**src/rtl/tlp_xcvr_pkg.sv**
```systemverilog
// Shared types and sizing for the CPU->FPGA chunk queue logic.
// C2F_CHUNKSIZE QWs per chunk, C2F_NUMCHUNKS chunks in the ring.
package tlp_xcvr_pkg;

  localparam int NC_NBITS   = 2;
  localparam int CQ_NBITS   = 9;
  localparam int RATE_NBITS = 16;

  localparam int C2F_NUMCHUNKS = 1 << NC_NBITS;
  localparam int C2F_CHUNKSIZE = 1 << CQ_NBITS;

  typedef logic [NC_NBITS-1:0]          C2FChunkIndex;
  typedef logic [CQ_NBITS-1:0]          C2FChunkOffset;
  typedef logic [NC_NBITS+CQ_NBITS-1:0] C2FQwAddr;

  typedef enum logic [1:0] {
    C2F_IDLE,
    C2F_READ,
    C2F_SUM,
    C2F_WAIT
  } C2FConsState;

  function automatic C2FQwAddr c2fQwAddr(input C2FChunkIndex chunk, input C2FChunkOffset offset);
    return {chunk, offset};
  endfunction

endpackage

```
**src/rtl/c2f_rate_limiter.sv**
```systemverilog
// Loadable down-counter pacing the consumer; go_o marks the last cycle of a throttle period.
// The load cycle itself counts as one elapsed cycle, so a period of N cycles follows a load of N.
module c2f_rate_limiter
  import tlp_xcvr_pkg::*;
(
  input  logic                  clk_i,
  input  logic                  reset_i,
  input  logic                  load_i,
  input  logic [RATE_NBITS-1:0] loadVal_i,
  output logic                  go_o
);

  logic [RATE_NBITS-1:0] count_q;
  logic [RATE_NBITS-1:0] count_d;
  logic [RATE_NBITS-1:0] current;

  always_comb begin
    current = load_i ? loadVal_i : count_q;
    count_d = count_q;
    if (current != '0) begin
      count_d = current - RATE_NBITS'(1);
    end
  end

  assign go_o = (current <= RATE_NBITS'(1));

  always_ff @(posedge clk_i) begin
    if (reset_i) begin
      count_q <= '0;
    end else begin
      count_q <= count_d;
    end
  end

endmodule

```
**src/rtl/c2f_consumer_ctrl.sv**
```systemverilog
// Drain end of the C2F chunk queue: reads committed chunks one QW at a time and posts rdPtr write-backs.
// Define C2F_CHECKSUM_EN to build the 64-bit running checksum; otherwise checksum_out is tied to 0.
module c2f_consumer_ctrl
  import tlp_xcvr_pkg::*;
(
  input  logic                         pcieClk_in,
  input  logic                         reset_in,
  input  logic                         ptrReset_in,
  input  logic                         wrPtrValid_in,
  input  logic [NC_NBITS-1:0]          wrPtr_in,
  input  logic [RATE_NBITS-1:0]        rate_in,
  output logic [NC_NBITS+CQ_NBITS-1:0] ramAddr_out,
  output logic                         ramRdEn_out,
  input  logic [63:0]                  ramData_in,
  output logic [NC_NBITS-1:0]          rdPtr_out,
  output logic                         empty_out,
  output logic [63:0]                  checksum_out,
  output logic                         mtrValid_out,
  output logic [31:0]                  mtrData_out,
  input  logic                         mtrReady_in
);

  localparam C2FChunkOffset LAST_QW = C2FChunkOffset'(C2F_CHUNKSIZE - 1);

  C2FConsState   state_q, state_d;
  C2FChunkIndex  wrPtr_q, wrPtr_d;
  C2FChunkIndex  rdPtr_q, rdPtr_d;
  C2FChunkOffset qwIndex_q, qwIndex_d;
  logic          mtrValid_q, mtrValid_d;
  C2FChunkIndex  mtrData_q, mtrData_d;

  logic                  clearAll;
  logic                  empty;
  logic                  chunkDone;
  logic                  canStart;
  logic                  throttleGo;
  logic [RATE_NBITS-1:0] throttleVal;

  assign clearAll    = reset_in | ptrReset_in;
  assign empty       = (rdPtr_q == wrPtr_q);
  assign throttleVal = (rate_in != '0) ? rate_in - RATE_NBITS'(1) : '0;

  c2f_rate_limiter u_throttle (
    .clk_i     (pcieClk_in),
    .reset_i   (clearAll),
    .load_i    (state_q == C2F_SUM),
    .loadVal_i (throttleVal),
    .go_o      (throttleGo)
  );

  always_comb begin
    wrPtr_d    = wrPtrValid_in ? wrPtr_in : wrPtr_q;
    rdPtr_d    = rdPtr_q;
    qwIndex_d  = qwIndex_q;
    mtrValid_d = mtrValid_q;
    mtrData_d  = mtrData_q;
    chunkDone  = 1'b0;
    if (state_q == C2F_SUM) begin
      if (qwIndex_q == LAST_QW) begin
        qwIndex_d = '0;
        rdPtr_d   = rdPtr_q + C2FChunkIndex'(1);
        chunkDone = 1'b1;
      end else begin
        qwIndex_d = qwIndex_q + C2FChunkOffset'(1);
      end
    end
    // A new advance overrides an acceptance in the same cycle so the newest pointer stays pending.
    if (mtrValid_q && mtrReady_in) begin
      mtrValid_d = 1'b0;
    end
    if (chunkDone) begin
      mtrValid_d = 1'b1;
      mtrData_d  = rdPtr_d;
    end
  end

  // Leaving SUM/WAIT goes straight to READ when more data is ready, giving max(R,2) spacing.
  always_comb begin
    state_d  = state_q;
    canStart = (rdPtr_d != wrPtr_d) && (rate_in != '0);
    unique case (state_q)
      C2F_IDLE: begin
        if (!empty && (rate_in != '0)) begin
          state_d = C2F_READ;
        end
      end
      C2F_READ: state_d = C2F_SUM;
      C2F_SUM: begin
        if (throttleGo) begin
          state_d = canStart ? C2F_READ : C2F_IDLE;
        end else begin
          state_d = C2F_WAIT;
        end
      end
      C2F_WAIT: begin
        if (throttleGo) begin
          state_d = canStart ? C2F_READ : C2F_IDLE;
        end
      end
      default: state_d = C2F_IDLE;
    endcase
  end

  always_ff @(posedge pcieClk_in) begin
    if (clearAll) begin
      state_q    <= C2F_IDLE;
      wrPtr_q    <= '0;
      rdPtr_q    <= '0;
      qwIndex_q  <= '0;
      mtrValid_q <= 1'b0;
      mtrData_q  <= '0;
    end else begin
      state_q    <= state_d;
      wrPtr_q    <= wrPtr_d;
      rdPtr_q    <= rdPtr_d;
      qwIndex_q  <= qwIndex_d;
      mtrValid_q <= mtrValid_d;
      mtrData_q  <= mtrData_d;
    end
  end

`ifdef C2F_CHECKSUM_EN
  logic [63:0] checksum_q, checksum_d;

  always_comb begin
    checksum_d = checksum_q;
    if (state_q == C2F_SUM) begin
      checksum_d = checksum_q + ramData_in;
    end
  end

  always_ff @(posedge pcieClk_in) begin
    if (clearAll) begin
      checksum_q <= '0;
    end else begin
      checksum_q <= checksum_d;
    end
  end

  assign checksum_out = checksum_q;
`else
  logic unusedRamData;
  assign unusedRamData = ^ramData_in;
  assign checksum_out  = '0;
`endif

  assign ramRdEn_out  = (state_q == C2F_READ);
  assign ramAddr_out  = c2fQwAddr(rdPtr_q, qwIndex_q);
  assign rdPtr_out    = rdPtr_q;
  assign empty_out    = empty;
  assign mtrValid_out = mtrValid_q;
  assign mtrData_out  = {{(32-NC_NBITS){1'b0}}, mtrData_q};

endmodule
```
**config.mk**
```make
export PLATFORM = ihp-sg13g2
export DESIGN_NAME = c2f_consumer_ctrl
export DESIGN_NICKNAME = d
export VERILOG_FILES = /design/src/rtl/tlp_xcvr_pkg.sv /design/src/rtl/c2f_rate_limiter.sv /design/src/rtl/c2f_consumer_ctrl.sv
export SDC_FILE = /design/constraint.sdc
export NUM_CORES = 1
export LEC_CHECK = 0
export BUFFER_PORTS_ARGS = -buffer_cell sg13g2_buf_1
export CORE_ASPECT_RATIO = 1.1
export CORE_MARGIN = 22
export CORE_UTILIZATION = 35
export CTS_BUF_LIST = sg13g2_buf_4
export CTS_CLUSTER_SIZE = 7
export DETAILED_ROUTE_END_ITERATION = 7
export PLACE_DENSITY = 0.66
export SYNTH_ARGS = -nofsm -noshare
export SYNTH_HDL_FRONTEND = slang
export SYNTH_SLANG_ARGS = --single-unit
```
**constraint.sdc**
```tcl
create_clock -name pcieClk_in -period 2.2 [get_ports pcieClk_in]
set_input_delay 0.22 -clock pcieClk_in [delete_from_list [all_inputs] [get_ports pcieClk_in]]
set_output_delay 0.22 -clock pcieClk_in [all_outputs]
set_load 0.02 [all_outputs]
```
==> results of run 1 <==
==> worst min-delay path, stage by stage <==
cell and delay [ns]:
buf_1 0.05, nand2b_1 0.06, a21oi_1 0.06
==> final timing paths <==
| check | endpoint | start | slack (ns) |
|---|---|---|---|
| worst max-delay path | u_throttle.count_q[7]$_SDFFE_PP0P_ | state_q[1]$_SDFFE_PP0P_ | 0.24 |
| worst min-delay path | mtrValid_out$_SDFFE_PP0P_ | mtrReady_in | 0.20 |
| worst max register to register | u_throttle.count_q[7]$_SDFFE_PP0P_ | state_q[1]$_SDFFE_PP0P_ | 0.24 |
| worst min register to register | mtrData_q[1]$_SDFFE_PP0P_ | mtrData_q[1]$_SDFFE_PP0P_ | 0.31 |
==> flip-flops by register name, summed over array words and instances (netlist names) <==
register            cells
rdPtr_out               2
mtrValid_out            1
u_throttle.count_q     16
qwIndex_q               9
state_q                 2
wrPtr_q                 2
mtrData_q               2
==> cell families after synthesis <==
| logic type | synth area share |
|---|---|
| compound gates | 0.142 |
| xor+xnor | 0.0713 |
| buf+inv | 0.165 |
| flops | 0.327 |
| mux | 0.0178 |
| other cells | 0.00285 |
| simple gates | 0.274 |
==> area by class of cell <==
cell class                 count  area (um^2)  area share
tie                          128          929       0.158
sequential                    34         1670       0.284
multi-input combinational    253         2570       0.438
clock buffer                   9          131      0.0223
clock inverter                 6         32.7     0.00557
timing repair buffer          67          486      0.0829
inverter                       9         49.0     0.00835
==> synthesized netlist by cell type, drive strengths merged, types with 4 or more instances <==
cell	number
or2	9
xor2	10
a21o	8
and2	11
xnor2	15
nand3	9
buf	108
or4	5
mux2	5
a221oi	5
or3	6
dfrbpq	34
nand2	21
o21ai	29
nand2b	7
nand4	8
inv	9
nor3	20
nor4	6
a21oi	29
nor2b	4
nor2	36
==> per-layer routing <==
| metal | track usage | share of wire | vias to the layer above |
|---|---|---|---|
| Metal4 | 0 | 0.013 | 0 |
| Metal2 | 0.153 | 0.56 | 1159 |
| Metal1 | - | - | 1385 |
| Metal3 | 0.0875 | 0.43 | 43 |
| Metal5 | 0 | 0 | - |
==> metrics by stage <==
step | util | std cells | setup WS (ns)
after global placement | 0.398 | 491 | 0.0451
after global routing | 0.410 | 506 | 0.0808
after detailed placement | 0.398 | 491 | 0.0612
after floorplan | - | 532 | 0.362
after CTS | 0.410 | 506 | 0.287
final | 0.410 | 506 | 0.241
==> cells in the final DEF, fill, tap and decap left out, drive strengths merged <==
| master | Yosys | layout |
|---|---|---|
| dfrbpq | 34 | 34 |
| xnor2 | 15 | 15 |
| or4 | 5 | 5 |
| buf | 108 | 76 |
| and3 | 3 | 3 |
| nand3b | 2 | 2 |
| inv | 9 | 15 |
| nand4 | 8 | 8 |
| nand2b | 7 | 7 |
| tiehi | 1 | 34 |
| mux2 | 5 | 5 |
| or3 | 6 | 6 |
| nor2 | 36 | 36 |
| tielo | 1 | 94 |
| a21oi | 29 | 29 |
| and2 | 11 | 11 |
| nor3 | 20 | 20 |
| xor2 | 10 | 10 |
| a22oi | 2 | 2 |
| nand3 | 9 | 9 |
| or2 | 9 | 9 |
| a21o | 8 | 8 |
| nor4 | 6 | 6 |
| nand2 | 21 | 21 |
| and4 | 3 | 3 |
| a221oi | 5 | 5 |
| o21ai | 29 | 29 |
| nor2b | 4 | 4 |
==> power groups by stage <==
stage	sequential [mW]	combinational, mW	clock (mW)
2_1_floorplan	0.996	0.703	0
3_3_place_gp	1.01	0.849	0
3_5_place_dp	1.01	0.865	0
4_1_cts	1.00	0.871	0.332
5_1_grt	1.01	0.995	0.359
6_report	1.00	0.891	0.318
==> reports/results.txt, run 1 <==
DP Area: 0.00570 mm^2
largest net degree at the start of global routing: 9
cell taking the most area after synthesis: dfrbpq_1
via count: 2,587
post-route ant nets: 0
crit path launch type: flop
Synth Warn #: 1
clk sinks: 34
Hold WS: 0.198 ns
largest cells by area after synthesis: dfrbpq_1, buf_1, a21oi_1
netlist area before placement: 0.00509 mm^2
worst setup path class: reg2reg
Synth cell types: 33
Max-Slew Margin vs Limit: 0.828
number of max-fanout violations in the final report: 0
final wirelength: 11.7 mm
grt ovf: 0
area grow syn2layout: 15.1%
Die Height: 171 um
Reg2Reg Depth: 9
Worst-Margin Slew: 0.430 ns
PwrDens: 377 mW/mm^2
Clock Latency Late Sink: 0.23 ns
Sequential Power Share: 0.453
wl on Metal2: 6.54 mm
CTS Buf Count: 9
diode count: 0
Metal4 WL: 155 um
HP Class: in2reg
minimum clock period: 1.96 ns
endpoints failing setup: 0
Crit path depth: 9
Sw Ratio: 0.348
clock network fraction of design power: 0.144
# nets final: 589
Placer Congestion: 0.558
share of cells above drive strength 1: 0.0257
Worst-path clk slew: 0.04 ns
hold path cells: 3
Top Family by Delay on Critical Path: simple AND/OR/NAND/NOR gates
final hold vios: 0
I/O pins: 199
CP max-delay cell: nor2b_1
Leakage: 543 nW
Pint: 1.44 mW
Max Fclk: 511 MHz
hold buffer count at cts: 0
post-CTS setup buffer count: 0
input/output buffers: 40
clock skew: 0.00826 ns
root buffer cell: buf_4
CP endpoint kind: flop
critical path peak fanout: 8
run status: complete, no violations
row cnt: 33
Slew Limit Fails: 0
TritonRoute pass-1 iters: 4
residual DRC count: 0
# fillers: 918
drt wl/cell: 23.2 um
Critical Path RT: 2.30 ns
Worst Path Buf+Inv: 3
post-CTS resize count: 0
unrepaired setup endpoints after global routing: no
crit path DAT: 2.06 ns
Yosys top cell area share: 0.327
CORE AREA: 0.0143 mm^2
routed wl Metal3: 5.02 mm
cells after synthesis: 406
sequential fraction of the synthesis area: 0.327
HPWL after detailed placement: 9.91 mm
vias in the first global route: 2,615
H-tree levels: 3
Yosys reg bits: 34
Max Cap Viol: 0
Comb power frac: 0.403
die footprint: 0.0271 mm^2
Power Total: 2.21 mW
Die Span X: 159 um
fin area: 0.00586 mm^2
Sw Pwr: 0.769 mW
gr usage total: 0.0580
setup TNS: 0 ns
Tap Cells: 0
final critical-path share of the clock period: 0.890
Via-to-Cell Ratio: 5.11
most used cell, CP: buf_1
CTS tree: done
Primary FF master, synth: dfrbpq_1
Max VDD drop: 3.87 mV
mean post-synth cell area: 12.5 um^2
CP peak stage delay: 0.40 ns
Initial Util: 0.356
DR iter-0 viols: 157
Longest Clk Path Bufs: 2
crit path cell chain: nor2b_1 -> buf_1 -> nand2b_1 -> a221oi_1 -> buf_1 -> nand4_1 -> buf_1 -> o21ai_1 -> a21oi_1
first-pass GRT wire length: 17.8 mm
initial antenna violation count: 0
Note: power is estimated with default switching activity, not from simulation.
==> run 2, diff against run 1 <==
--- a/config.mk
+++ b/config.mk
@@ -5,6 +5,7 @@
 export SDC_FILE = /design/constraint.sdc
 export NUM_CORES = 1
 export LEC_CHECK = 0
+export ABC_AREA = 1
 export BUFFER_PORTS_ARGS = -buffer_cell sg13g2_buf_1
 export CORE_ASPECT_RATIO = 1.1
 export CORE_MARGIN = 22
@@ -12,7 +13,8 @@
 export CTS_BUF_LIST = sg13g2_buf_4
 export CTS_CLUSTER_SIZE = 7
 export DETAILED_ROUTE_END_ITERATION = 7
-export PLACE_DENSITY = 0.66
+export MAX_ROUTING_LAYER = Metal4
+export PLACE_DENSITY = 0.68
 export SYNTH_ARGS = -nofsm -noshare
 export SYNTH_HDL_FRONTEND = slang
 export SYNTH_SLANG_ARGS = --single-unit
==> reports/results.txt, run 2 <==
run status: complete, no violations (unchanged)
post-synthesis mux area share: 0 (was 0.0178)
cell taking the most area after synthesis: dfrbpq_1 (unchanged)
gr usage total: 0.0740 (was 0.0580)
Die Height: 165 um (was 171 um)
vias in the first global route: 2,373 (was 2,615)
commonest non-fill, non-tap cell in the layout: tielo (unchanged)
CORE AREA: 0.0129 mm^2 (was 0.0143 mm^2)
I/O pins: 199 (unchanged)
Critical Path Source: rate_in[1] (was state_q[1]$_SDFFE_PP0P_)
Reg2Reg Depth: 15 (was 9)
CP endpoint kind: flop (unchanged)
residual DRC count: 0 (unchanged)
final wirelength: 9.98 mm (was 11.7 mm)
largest net degree at the start of global routing: 9 (unchanged)
CTS Buf Count: 9 (unchanged)
final critical-path share of the clock period: 0.896 (was 0.890)
number of max-fanout violations in the final report: 0 (unchanged)
Longest Clk Path Bufs: 2 (unchanged)
final hold vios: 0 (unchanged)
row cnt: 31 (was 33)
post-CTS resize count: 0 (unchanged)
netlist area before placement: 0.00466 mm^2 (was 0.00509 mm^2)
drt wl/cell: 19.5 um (was 23.2 um)
Via-to-Cell Ratio: 4.28 (was 5.11)
Metal4 WL: 109 um (was 155 um)
Reg-to-Reg Start: state_q[1]$_SDFFE_PP0P_ (unchanged)
# nets final: 596 (was 589)
diode count: 0 (unchanged)
Die Span X: 154 um (was 159 um)
HPWL after detailed placement: 8.69 mm (was 9.91 mm)
die footprint: 0.0254 mm^2 (was 0.0271 mm^2)
post-synthesis compound-gate area fraction: 0.0962 (was 0.142)
post-synthesis simple-gate area fraction: 0.285 (was 0.274)
hold buffer count at cts: 0 (unchanged)
Post-synth top cells: buf_1, nand2_1, nor2_1 (was buf_1, nor2_1, dfrbpq_1)
Synth cell types: 28 (was 33)
biggest regs: u_throttle.count_q (16), qwIndex_q (9) (unchanged)
root buffer cell: buf_4 (unchanged)
crit path DAT: 2.08 ns (was 2.06 ns)
TritonRoute pass-1 iters: 4 (unchanged)
Max-Slew Margin vs Limit: 0.910 (was 0.828)
reg2reg setup slack: 0.42 ns (was 0.24 ns)
endpoints failing setup: 0 (unchanged)
unrepaired setup endpoints after global routing: no (unchanged)
Yosys reg bits: 34 (unchanged)
PwrDens: 446 mW/mm^2 (was 377 mW/mm^2)
share of cells above drive strength 1: 0.0624 (was 0.0257)
Yosys top cell area share: 0.357 (was 0.327)
worst setup path class: in2reg (was reg2reg)
Slew Limit Fails: 0 (unchanged)
routed wl Metal3: 4.23 mm (was 5.02 mm)
Reg with most FFs: u_throttle.count_q (unchanged)
Leakage: 468 nW (was 543 nW)
clock skew: 0.00607 ns (was 0.00826 ns)
grt ovf: 0 (unchanged)
Core Util, Final: 0.432 (was 0.410)
Hold WS: 0.202 ns (was 0.198 ns)
Max Cap Viol: 0 (unchanged)
CP Capture Point: u_throttle.count_q[13]$_SDFFE_PP0P_ (was u_throttle.count_q[7]$_SDFFE_PP0P_)
largest cells by area after synthesis: dfrbpq_1, buf_1, nand2_1 (was dfrbpq_1, buf_1, a21oi_1)
largest family of logic cells by synthesized area: simple AND/OR/NAND/NOR gates (unchanged)
clk sinks: 34 (unchanged)
sequential fraction of the synthesis area: 0.357 (was 0.327)
Placer Congestion: 0.698 (was 0.558)
HP Class: in2reg (unchanged)
cells after synthesis: 397 (was 406)
critical path peak fanout: 6 (was 8)
initial antenna violation count: 0 (unchanged)
wl on Metal2: 5.64 mm (was 6.54 mm)
Critical Path RT: 2.31 ns (was 2.30 ns)
worst setup margin: 0.229 ns (was 0.241 ns)
Place WS: -0.00632 ns (was 0.0612 ns)
first-pass GRT wire length: 14.9 mm (was 17.8 mm)
DR iter-0 viols: 95 (was 157)
most frequent cell after synthesis: buf_1 (unchanged)
Synth Warn #: 1 (unchanged)
Reg-to-Reg End: u_throttle.count_q[13]$_SDFFE_PP0P_ (was u_throttle.count_q[7]$_SDFFE_PP0P_)
CTS tree: done (unchanged)
Max VDD drop: 10.0 mV (was 3.87 mV)
Worst-Margin Slew: 0.226 ns (was 0.430 ns)
Primary FF master, synth: dfrbpq_1 (unchanged)
max reg flops: 16 (unchanged)
crit path launch type: primary input (was flop)
area grow syn2layout: 19.4% (was 15.1%)
Worst-path clk slew: 0.04 ns (about the same)
most frequent cells in the layout: tielo, buf_1, nand2_1 (was tielo, buf_1, nor2_1)
input/output buffers: 40 (unchanged)
H-tree levels: 3 (unchanged)
post-route ant nets: 0 (unchanged)
Max Fclk: 507 MHz (was 511 MHz)
via count: 2,197 (was 2,587)
Tap Cells: 0 (unchanged)
Initial Util: 0.362 (was 0.356)
post-CTS setup buffer count: 0 (unchanged)
XOR/XNOR Fraction of Synth Area: 0.0498 (was 0.0713)
Clock Latency Late Sink: 0.23 ns (about the same)
mean post-synth cell area: 11.7 um^2 (was 12.5 um^2)
minimum clock period: 1.97 ns (was 1.96 ns)
[run 2: cell count changes after synthesis, sizes merged, moves of 8 or more]
cell and delta:
and2 -9, or2 -9, o21ai -8, nor2 +8, nand2 +38, a21oi -13, inv +29
[run 2: how the worst min path moves through the flow]
| stage | start | endpoint | depth (start not counted) |
|---|---|---|---|
| floorplan | u_throttle.count_q[15]$_SDFFE_PP0P_ | u_throttle.count_q[15]$_SDFFE_PP0P_ | 2 |
| finish | mtrReady_in | mtrValid_out$_SDFFE_PP0P_ | 3 |
| global route | mtrReady_in | mtrValid_out$_SDFFE_PP0P_ | 3 |
| detailed placement | mtrData_q[1]$_SDFFE_PP0P_ | mtrData_q[1]$_SDFFE_PP0P_ | 2 |
| global placement | mtrData_q[1]$_SDFFE_PP0P_ | mtrData_q[1]$_SDFFE_PP0P_ | 2 |
| CTS | mtrReady_in | mtrValid_out$_SDFFE_PP0P_ | 3 |
[run 2: per-layer routing]
layer	vias to the layer above	global-route usage	share of wire
Metal5	-	-	0
Metal4	0	0	0.011
Metal3	31	0.0849	0.42
Metal2	887	0.133	0.57
Metal1	1279	-	-
[run 2: stage by stage]
stage / instances / total power, mW / TNS [ns] / area, um^2
CTS: 513 / 2.48 / 0 / 5560
global route: 513 / 2.65 / 0 / 5560
global placement: 498 / 2.13 / 0 / 5400
floorplan: 523 / 1.87 / 0 / 5570
finish: 513 / 2.48 / 0 / 5560
detailed placement: 498 / 2.15 / -0.00893 / 5400
[run 2: final cells by class]
cell class                      instances  area [um^2]
Sequential cell                        34         1670
Tie cell                              128          929
Clock inverter                          6         32.7
Inverter                               38          210
Multi-Input combinational cell        220         2010
Clock buffer                            9          131
Fill cell                             829         7320
Timing Repair Buffer                   78          586
[run 2: report_power, final]
part	internal, mW	switching [mW]
Combinational	0.435	0.678
Clock	0.158	0.155
Sequential	1.02	0.0360
[run 2: cells by family (layout without fill, tap and decap cells)]
| logic type | count (synthesis) | count (layout) |
|---|---|---|
| AO/OA/AOI/OAI | 45 | 45 |
| XOR/XNOR | 16 | 16 |
| buffers and inverters | 141 | 131 |
| flip-flops | 34 | 34 |
| other | 2 | 128 |
| AND/OR/NAND/NOR | 159 | 159 |
[run 2: critical path, stage by stage]
cell     delay, ns
buf_1         0.07
nor2_2        0.06
nand4_1       0.14
nor3_2        0.13
nand3_1       0.13
nor3_2        0.12
nand3_1       0.14
buf_4         0.13
nand3_1       0.05
nand2_1       0.10
nor2_2        0.09
nand3_1       0.11
nor3_2        0.16
nand2_2       0.08
buf_4         0.09
buf_2         0.11
o21ai_1       0.11
nor2_1        0.05
